==> config.mk <==
export PLATFORM = asap7
export DESIGN_NAME = uart_tx
export DESIGN_NICKNAME = d
export VERILOG_FILES = /design/src/rtl/uart_tx.sv
export SDC_FILE = /design/constraint.sdc
export NUM_CORES = 1
export LEC_CHECK = 0
export BUFFER_PORTS_ARGS = -buffer_cell BUFx2_ASAP7_75t_R
export CAP_MARGIN = 20
export CORE_MARGIN = 0.5
export CORE_UTILIZATION = 36
export CORNER = WC
export CTS_CLUSTER_DIAMETER = 50
export CTS_CLUSTER_SIZE = 25
export DETAILED_ROUTE_END_ITERATION = 10
export GPL_TIMING_DRIVEN = 0
export PLACE_DENSITY_LB_ADDON = 0.25
export SETUP_SLACK_MARGIN = 15.0
export SLEW_MARGIN = 10
export SYNTH_ARGS = -nofsm -noshare
export SYNTH_HDL_FRONTEND = slang
export SYNTH_SLANG_ARGS = --single-unit
==> constraint.sdc <==
# times in ps, capacitances in fF
create_clock -name clk -period 410 [get_ports clk]
set_input_delay 61.5 -clock clk [delete_from_list [all_inputs] [get_ports clk]]
set_output_delay 61.5 -clock clk [all_outputs]
set_load 0.5 [all_outputs]
==> src/rtl/uart_tx.sv <==
// uart_tx: async-serial transmitter draining a show-ahead FIFO, LSB first.
// Define UART_TX_PARITY_EN to insert an even-parity bit between data and stop.
module uart_tx #(
  parameter int WIDTH  = 8,
  parameter int CLKDIV = 16
) (
  input  logic             clk,
  input  logic             reset,
  input  logic             fifo_empty,
  input  logic [WIDTH-1:0] fifo_rdata,
  output logic             fifo_read,
  output logic             txd,
  output logic             busy
);

  localparam int DW = (CLKDIV > 1) ? $clog2(CLKDIV) : 1;
  localparam int BW = (WIDTH > 1) ? $clog2(WIDTH) : 1;

`ifdef UART_TX_PARITY_EN
  typedef enum logic [2:0] {IDLE, START, DATA, PARITY, STOP} state_t;
`else
  typedef enum logic [1:0] {IDLE, START, DATA, STOP} state_t;
`endif

  state_t           r_state, w_state;
  logic [DW-1:0]    r_div, w_div;
  logic [BW-1:0]    r_bit, w_bit;
  logic [WIDTH-1:0] r_shift, w_shift;
  logic             r_read, w_read;
  logic             r_txd, w_txd;
  logic             r_busy, w_busy;
  logic             w_load;
  logic             w_div_last;
  logic             w_bit_last;
`ifdef UART_TX_PARITY_EN
  logic             r_par, w_par;
`endif

  assign w_div_last = (r_div == DW'(CLKDIV - 1));
  assign w_bit_last = (r_bit == BW'(WIDTH - 1));

  // next state, datapath and the registered-output values they imply
  always_comb begin
    w_state = r_state;
    w_div   = r_div;
    w_bit   = r_bit;
    w_shift = r_shift;
    w_load  = 1'b0;
    w_txd   = 1'b1;
    if (r_state != IDLE)
      w_div = w_div_last ? '0 : r_div + DW'(1);
    case (r_state)
      IDLE: w_load = !fifo_empty;
      START: begin
        if (w_div_last) begin
          w_state = DATA;
          w_bit   = '0;
        end
      end
      DATA: begin
        if (w_div_last) begin
          w_shift = r_shift >> 1;
          w_bit   = r_bit + BW'(1);
          if (w_bit_last) begin
            w_bit   = '0;
`ifdef UART_TX_PARITY_EN
            w_state = PARITY;
`else
            w_state = STOP;
`endif
          end
        end
      end
`ifdef UART_TX_PARITY_EN
      PARITY: begin
        if (w_div_last)
          w_state = STOP;
      end
`endif
      STOP: begin
        if (w_div_last) begin
          if (!fifo_empty)
            w_load = 1'b1;
          else
            w_state = IDLE;
        end
      end
      default: w_state = IDLE;
    endcase
    // latching the head word and popping it happen on the same edge
    if (w_load) begin
      w_state = START;
      w_div   = '0;
      w_shift = fifo_rdata;
    end
`ifdef UART_TX_PARITY_EN
    w_par = w_load ? ^fifo_rdata : r_par;
`endif
    case (w_state)
      START:   w_txd = 1'b0;
      DATA:    w_txd = w_shift[0];
`ifdef UART_TX_PARITY_EN
      PARITY:  w_txd = w_par;
`endif
      default: w_txd = 1'b1;
    endcase
    w_read = w_load;
    w_busy = (w_state != IDLE);
  end

  // state and output registers; reset aborts any frame in flight
  always_ff @(posedge clk or posedge reset) begin
    if (reset) begin
      r_state <= IDLE;
      r_div   <= '0;
      r_bit   <= '0;
      r_shift <= '0;
      r_read  <= 1'b0;
      r_txd   <= 1'b1;
      r_busy  <= 1'b0;
`ifdef UART_TX_PARITY_EN
      r_par   <= 1'b0;
`endif
    end else begin
      r_state <= w_state;
      r_div   <= w_div;
      r_bit   <= w_bit;
      r_shift <= w_shift;
      r_read  <= w_read;
      r_txd   <= w_txd;
      r_busy  <= w_busy;
`ifdef UART_TX_PARITY_EN
      r_par   <= w_par;
`endif
    end
  end

  assign fifo_read = r_read;
  assign txd       = r_txd;
  assign busy      = r_busy;

endmodule

==> results of run 1 <==
-- synthesized netlist by cell type (2+ instances only) --
cell type     n  share of area
BUFx3         2          0.011
OR3x1         5          0.028
OR2x2         2          0.011
OA21x2        2          0.013
OAI21x1       5          0.037
AO21x1        7          0.039
OR4x2         2          0.015
AO221x2       6          0.062
BUFx2         2         0.0093
OR4x1         2          0.013
OA211x2       3          0.022
DFFASRHQNx1  20           0.49
BUFx6f        2          0.019
INVx1        20          0.056
AND3x1        8          0.045
AND2x2        2          0.011
-- layout make-up --
type / count / area, um^2 / share of cell area
sequential: 20 / 7.582 / 0.3832
timing repair buffer: 21 / 1.691 / 0.08548
tie: 20 / 0.8748 / 0.04422
multi-input combinational: 57 / 6.444 / 0.3257
inverter: 21 / 0.9623 / 0.04864
buffer: 6 / 0.6124 / 0.03095
tap: 48 / 1.400 / 0.07074
clock buffer: 3 / 0.2187 / 0.01105
-- registers in the layout, indices dropped and copies added (netlist names) --
register / count
busy: 1
txd: 1
r_state: 2
r_bit: 3
r_shift: 8
fifo_read: 1
r_div: 4
-- power by group --
group | total [mW] | internal (mW) | leakage [nW] | switching, mW
clock | 0.0187 | 0.00594 | 2.83 | 0.0127
combinational | 0.119 | 0.0646 | 122 | 0.0541
sequential | 0.0830 | 0.0734 | 47.6 | 0.00958
total | 0.221 | 0.144 | 172 | 0.0764
-- cells in the final DEF, fill, tap and decap left out, types with 2 or more instances in the layout --
cell and instances:
OR4x1 2, BUFx4f 2, OA21x2 2, OR2x2 2
BUFx2 23, AND2x2 2, OR3x1 5, BUFx3 2
AND3x1 8, DFFASRHQNx1 20, AO221x2 6, BUFx6f 3
OAI21x1 5, OR4x2 2, INVx1 19, AO21x1 7
TIEHIx1 20, OA211x2 3
-- cells by family (layout without fill, tap and decap cells) --
kind of cell | Yosys count | in the layout | synth area share
AO/OA/AOI/OAI | 29 | 29 | 0.2325
AND/OR/NAND/NOR | 26 | 26 | 0.1597
other | 1 | 20 | 0.002801
XOR/XNOR | 2 | 2 | 0.02054
flip-flops | 20 | 20 | 0.4855
buffers and inverters | 27 | 51 | 0.09897
-- worst max-delay path: stages, from the launching register on --
cell         delay [ps]
DFFASRHQNx1         114
OR4x1                67
BUFx6f               34
AO221x1              50
BUFx6f               34
OA211x2              59
AO21x2               41
-- metal layers --
layer | wire length [um] | track usage | share of wire | up-vias
M6 | 0 | 0 | 0 | 0
M2 | 111 | 0.1447 | 0.42 | 655
M3 | 131 | 0.1141 | 0.50 | 37
M5 | 8 | 0.02365 | 0.030 | 0
M4 | 11 | 0.01598 | 0.042 | 11
M7 | 0 | 0 | 0 | -
M1 | - | - | - | 430
-- through the flow --
stage                     setup TNS (ps)  hold slack, ps    util
final                                  0           18.81  0.4673
after global routing                   0           13.15  0.4673
after CTS                              0           16.11  0.4566
after detailed placement          -74.17           87.41  0.4439
after global placement            -53.98           89.46  0.4439
after floorplan                        0           72.09       -
-- worst paths after layout --
check	slack, ps	to	cells past startpoint	start
max	8	r_shift[0]$_DFF_PP0_	6	r_div[3]$_DFFE_PP0P_
min	19	r_shift[7]$_DFFE_PP0P_	2	fifo_rdata[7]
max reg2reg	8	r_shift[0]$_DFF_PP0_	6	r_div[3]$_DFFE_PP0P_
min reg2reg	87	r_bit[2]$_DFFE_PP0P_	1	r_bit[2]$_DFFE_PP0P_
max in group asynchronous	298	txd$_DFF_PP1_	4	reset
min in group asynchronous	20	fifo_read$_DFF_PP0_	3	reset
-- repair_timing --
item / 4_1_cts / 5_1_grt
endpoints found under the setup margin: 10 / 10
setup buffers: 4 / 1
hold endpoints to repair: 0 / 2
pin swaps: 1 / 2
resized for setup: 2 / 0
hold buffers: 0 / 1
==> impl_metrics.tcl, run 1 <==
set metrics [dict create \
    finalCritPeriodShare 0.9810 \
    wire_per_inst_um 1.342 \
    ys_seq_area_frac 0.4855 \
    run_status "finished clean" \
    synth_seq_cells 20 \
    die_y_um 7.586 \
    cts_buffers 3 \
    htree_levels 1 \
    critPathKind "flop to flop" \
    drc 0 \
    grt_max_degree 21 \
    tightest_slew_ps 89.05 \
    hpwl_um 180.4 \
    nFillCells 220 \
    period_needed_ps 402.2 \
    crit_fanout 10 \
    overflow 0 \
    finalNonFillerCells 196 \
    synth-async-reset-ratio 1.000 \
    yosysWarnings 1 \
    clock_skew_ps 6.315 \
    cts_sinks 20 \
    diodes 0 \
    die_area_um2 57.55 \
    rows 24 \
    worst_slack_ps 7.784 \
    gp_congestion 0.4901 \
    grt_pass1_vias 1022 \
    place_area_um2 18.79 \
    drt_iter0_drc 17 \
    dr_total_vias 1133 \
    ys_types 31 \
    cts_tree "built" \
    vdd_drop_max_mv 1.807 \
    cts_root_buf "BUFx2" \
    crit_required_ps 476 \
    fmax_mhz 2486 \
    io_pins 14 \
    syn_avg_cell_area_um2 0.1487 \
    rsz0062_at_grt "true" \
    synth-main-ff-cell "DFFASRHQNx1" \
    grt_pass1_wl_um 447 \
    end_kind "flop" \
    start_util 0.3688 \
    ant_nets 0 \
    drt-total-wl_um 263 \
    hold_violations 0 \
    hold_path_class "input pin to flop" \
    cts_buffer_depth 2 \
    first_pass_iters 2 \
    setup-violations-final 0 \
    drive_gt1_frac 0.3649 \
    maxCapViolations 0 \
    p_leak_nw 172.1 \
    pre_cts_ws_ps -10.59 \
    core_area_um2 42.34 \
    power_mw 0.2205 \
    nets 161 \
    final_max_slew_viol_count 0 \
    start_kind "flop" \
    synthCells 105 \
    via_per_inst 5.781 \
    relSlewSlack 0.7217 \
    place_inst 185 \
    worst-endpoint-arrival_ps 468 \
    netlist_area_um2 15.62 \
    dieWidth_um 7.586 \
    path_clk_slew_ps 49 \
    clk_latency_ps 67 \
    finalInstanceArea_um2 19.79 \
    powerDensity_mw_per_mm2 11150 \
    io_buffers 13 \
    grt_usage 0.06074 \
    syn_to_final_growth_pct 26.71 \
]
Note: power is estimated with default switching activity, not from simulation.
==> run 2: changes to the inputs <==
BUFFER_PORTS_ARGS = unset   (was -buffer_cell BUFx2_ASAP7_75t_R)
DONT_BUFFER_PORTS = 1   (was unset)
==> run 2 against run 1 <==
Compared with the run above:
- core utilization down 0.34 points
- combinational power hardly changed
- largest cell class unchanged
- non-clock buffer count shrank 2
- critical path type unchanged
- cell area down 0.74%
- sequential power down 0.5%
==> impl_metrics.tcl, run 2 (synthesis results as in run 1) <==
set metrics [dict create \
    run_status "finished clean" \
    dr_total_vias 1083 \
    io_buffers 0 \
    grt_max_degree 21 \
    grt_pass1_vias 988 \
    relSlewSlack 0.7238 \
    worst_r2r_path_depth 6 \
    dieWidth_um 7.586 \
    utilization 0.4638 \
    cts_tree "built" \
    worstPathCellList "OR4x1, BUFx6f, AO221x1, BUFx6f, OA211x2, AO21x2" \
    powerDensity_mw_per_mm2 11140 \
    worst-endpoint-arrival_ps 458 \
    period_needed_ps 391.7 \
    critPathLaunch "r_div[0]$_DFFE_PP0P_" \
    holdPathStages 2 \
    first_pass_iters 4 \
    nets 159 \
    htree_levels 1 \
    slowest_delay_ps 105 \
    drt_iter0_drc 14 \
    diodes 0 \
    die_y_um 7.586 \
    path_clk_slew_ps 51 \
    top_regs "r_shift: 8 flops, r_div: 4 flops, r_bit: 3 flops" \
    drt-total-wl_um 263 \
    hold_path_class "input pin to flop" \
    cts_buffers 3 \
    core_area_um2 42.34 \
    place_area_um2 17.85 \
    clk_latency_ps 67 \
    end_kind "flop" \
    vdd_drop_max_mv 1.934 \
    r2r_end "r_shift[0]$_DFF_PP0_" \
    final_cell_mix "BUFx2, DFFASRHQNx1, TIEHIx1, INVx1, AND3x1" \
    crit_fanout 10 \
    largest_reg_flops 8 \
    crit_buf_inv 2 \
    reg2reg_from "r_div[0]$_DFFE_PP0P_" \
    wl_m4_um 17 \
    worst_path_max_delay_cell "DFFASRHQNx1" \
    rrSetupSlack_ps 18 \
    rsz0062_at_grt "true" \
    critPathCapture "r_shift[0]$_DFF_PP0_" \
    maxCapViolations 0 \
    start_kind "flop" \
    finalInstanceArea_um2 19.64 \
    via_per_inst 5.582 \
    cts_root_buf "BUFx2" \
    io_pins 14 \
    final_max_slew_viol_count 0 \
    wire_per_inst_um 1.356 \
    gp_congestion 0.4841 \
    overflow 0 \
    cp_top_family "compound AO/OA/AOI/OAI gates" \
    finalCritPeriodShare 0.9555 \
    cp.depth 6 \
    tightest_slew_ps 88.38 \
    drc 0 \
    critPathKind "flop to flop" \
    wl_m2_um 106 \
    ant_nets 0 \
    start_util 0.3688 \
    fin_tns_setup_ps 0 \
    drive_gt1_frac 0.3630 \
    cp_common_cell "BUFx6f" \
    crit_required_ps 476 \
    grt_pass1_wl_um 441 \
    wl_m3_um 133 \
    rows 24 \
    cts_sinks 20 \
    hpwl_um 179.6 \
    p_leak_nw 169.0 \
    die_area_um2 57.55 \
    clock_skew_ps 6.205 \
    hold_violations 0 \
    grt_usage 0.06044 \
    fmax_mhz 2553 \
    syn_to_final_growth_pct 25.77 \
    cts_buffer_depth 2 \
    setup-violations-final 0 \
    top_register "r_shift" \
    final_common_cell "BUFx2" \
]
[run 2: cell types whose count changed in the layout (fill, tap and decap cells not counted)]
| cell | delta |
|---|---|
| BUFx2 | -1 |
| BUFx4f | -2 |
| BUFx6f | +1 |
| OR3x1 | -1 |
| OR3x2 | +1 |
[run 2: per-layer routing]
metal,GRT usage,share of wire,up-vias
M4,0.01743,0.065,8
M7,0,0,-
M2,0.1381,0.40,604
M1,-,-,426
M3,0.1197,0.51,45
M5,0.01983,0.019,0
M6,0,0,0
[run 2: what timing repair did]
action	CTS	global route
hold buffers	4	6
setup buffers	4	3
cloned	0	0
pin swaps	1	1
endpoints found under the setup margin	10	9
gates resized for setup	2	1
endpoints found under the hold margin	4	7
[run 2: worst min path at each step]
| stage | startpoint | endpoint | slack, ps |
|---|---|---|---|
| global route | fifo_empty | r_state[0]$_DFF_PP0_ | 7 |
| floorplan | fifo_rdata[7] | r_shift[7]$_DFFE_PP0P_ | 72 |
| CTS | fifo_rdata[6] | r_shift[6]$_DFFE_PP0P_ | 2 |
| finish | fifo_empty | r_state[0]$_DFF_PP0_ | 11 |
| detailed placement | fifo_rdata[7] | r_shift[7]$_DFFE_PP0P_ | 74 |
| global placement | fifo_rdata[7] | r_shift[7]$_DFFE_PP0P_ | 73 |
[run 2: where the power goes]
part | total [mW] | internal (mW) | switching [mW]
combinational | 0.117 | 0.0633 | 0.0539
sequential | 0.0826 | 0.0734 | 0.00921
clock | 0.0188 | 0.00594 | 0.0129
[run 2: area by class of cell]
| type | count | area [um^2] |
|---|---|---|
| flip-flops and latches | 20 | 7.582 |
| multi-input cells | 57 | 6.459 |
| fillers | 247 | 22.70 |
| inverters | 21 | 0.9623 |
| clock buffers | 3 | 0.2187 |
| tie cells | 20 | 0.8748 |
| well taps | 48 | 1.400 |
| plain buffers | 6 | 0.6124 |
| repair buffers | 19 | 1.531 |
[run 2: through the flow]
step	setup slack (ps)	instances	hold slack (ps)	power, mW
2_1_floorplan	10.67	124	72.09	0.1822
3_3_place_gp	-8.858	172	72.83	0.1909
3_5_place_dp	-8.589	172	73.71	0.1920
4_1_cts	15.69	183	1.928	0.2168
5_1_grt	11.23	194	7.330	0.2285
6_report	18.27	194	11.18	0.2188
==> run 3: changes to the inputs <==
CORE_MARGIN = unset   (was 0.5)
SETUP_SLACK_MARGIN = 50.0   (was 15.0)
==> run 3 against run 2 <==
Compared with the run above:
- fmax up 0.45%
- global-route usage down 1.2 points
- largest power group unchanged
- largest cell class unchanged
- die area up 28%
- setup slack better by 1.7 ps
- critical path type unchanged
- power up 6.8%
==> impl_metrics.tcl, run 3 (synthesis results as in run 1) <==
set metrics [dict create \
    finalNonFillerCells 196 \
    powerDensity_mw_per_mm2 11600 \
    clock_skew_ps 8.057 \
    vdd_drop_max_mv 1.838 \
    gp_congestion 0.5094 \
    p_leak_nw 180.4 \
    rsz0062_at_grt "true" \
    top_register "r_shift" \
    crit_required_ps 480 \
    critPathCapture "r_shift[0]$_DFF_PP0_" \
    finalInstanceArea_um2 20.14 \
    start_kind "flop" \
    nFillCells 233 \
    critPathKind "flop to flop" \
    largest_reg_flops 8 \
    finalCritPeriodShare 0.9512 \
    drc 0 \
    clk_latency_ps 70 \
    syn_to_final_growth_pct 28.95 \
    dieWidth_um 8.586 \
    cts_root_buf "BUFx2" \
    diodes 0 \
    drive_gt1_frac 0.3851 \
    place_inst 172 \
    r2r_end "r_shift[0]$_DFF_PP0_" \
    top_regs "r_shift: 8 flops, r_div: 4 flops, r_bit: 3 flops" \
    setup-violations-final 0 \
    period_needed_ps 390.0 \
    rows 24 \
    hpwl_um 190.4 \
    end_kind "flop" \
    maxCapViolations 0 \
    final_cell_mix "DFFASRHQNx1, TIEHIx1, INVx1, BUFx2" \
    crit_fanout 10 \
    cts_buffer_depth 2 \
    drt_iter0_drc 9 \
    fin_tns_setup_ps 0 \
    worst_slack_ps 20.00 \
    power_mw 0.2336 \
    critPathLaunch "r_div[1]$_DFFE_PP0P_" \
    place_area_um2 17.86 \
    worst_r2r_path_depth 6 \
    relSlewSlack 0.7287 \
    start_util 0.3688 \
    reg2reg_from "r_div[1]$_DFFE_PP0P_" \
    die_y_um 8.586 \
    grt_pass1_wl_um 462 \
    tightest_slew_ps 86.82 \
    grt_max_degree 21 \
    hold_ws_ps 10.50 \
    grt_pass1_vias 999 \
    path_clk_slew_ps 56 \
    nets 160 \
    fmax_mhz 2564 \
    io_buffers 0 \
    cts_sinks 20 \
    overflow 0 \
    grt_usage 0.04851 \
    cts_buffers 3 \
    ant_nets 0 \
    worst-endpoint-arrival_ps 460 \
    hold_violations 0 \
    core_area_um2 42.34 \
    pre_cts_ws_ps -11.80 \
    first_pass_iters 2 \
    dr_total_vias 1084 \
    cts_tree "built" \
    rrSetupSlack_ps 20 \
    io_pins 14 \
    htree_levels 1 \
    drt-total-wl_um 279 \
    run_status "finished clean" \
    hold_path_class "input pin to async pin" \
    wire_per_inst_um 1.423 \
    utilization 0.4756 \
    die_area_um2 73.72 \
    final_max_slew_viol_count 0 \
    via_per_inst 5.531 \
]
[run 3: what timing repair did]
action | 4_1_cts | 5_1_grt
pin swaps | 2 | 6
gates resized for setup | 6 | 2
hold buffers | 5 | 5
endpoints found under the setup margin | 15 | 15
setup buffers | 6 | 2
hold endpoints to repair | 5 | 7
[run 3: final cells by class]
class                   instances  area [um^2]  area share
inverters                      21       0.9623     0.04779
repair buffers                 20        1.720     0.08545
tie cells                      20       0.8748     0.04345
clock buffers                   4       0.3937     0.01955
multi-input cells              57        6.532      0.3244
flip-flops and latches         20        7.582      0.3765
well taps                      48        1.400     0.06951
plain buffers                   6       0.6707     0.03331
[run 3: worst max-delay path, stage by stage, from the launching register on]
cell and delay [ps]:
DFFASRHQNx1 106, OR4x1 67, BUFx6f 33, AO221x1 50
BUFx6f 34, OA211x2 59, AO21x2 40
[run 3: where the power goes]
| part | internal, mW | switching, mW |
|---|---|---|
| registers | 0.0733 | 0.00973 |
| clock network | 0.0123 | 0.0138 |
| logic | 0.0678 | 0.0565 |
[run 3: how the worst min path moves through the flow]
stage,start,end,depth (start not counted)
final,reset,txd$_DFF_PP1_,3
after global routing,reset,txd$_DFF_PP1_,3
after CTS,fifo_rdata[6],r_shift[6]$_DFFE_PP0P_,1
after detailed placement,fifo_rdata[7],r_shift[7]$_DFFE_PP0P_,1
after global placement,fifo_rdata[7],r_shift[7]$_DFFE_PP0P_,1
after floorplan,fifo_rdata[7],r_shift[7]$_DFFE_PP0P_,1
[run 3: routing by layer]
layer | wire [um] | up-vias | GRT usage
M7 | 0 | - | 0
M6 | 0 | 0 | 0
M5 | 10 | 0 | 0.02471
M4 | 15 | 12 | 0.01371
M3 | 135 | 47 | 0.09198
M2 | 116 | 596 | 0.1071
M1 | - | 429 | -
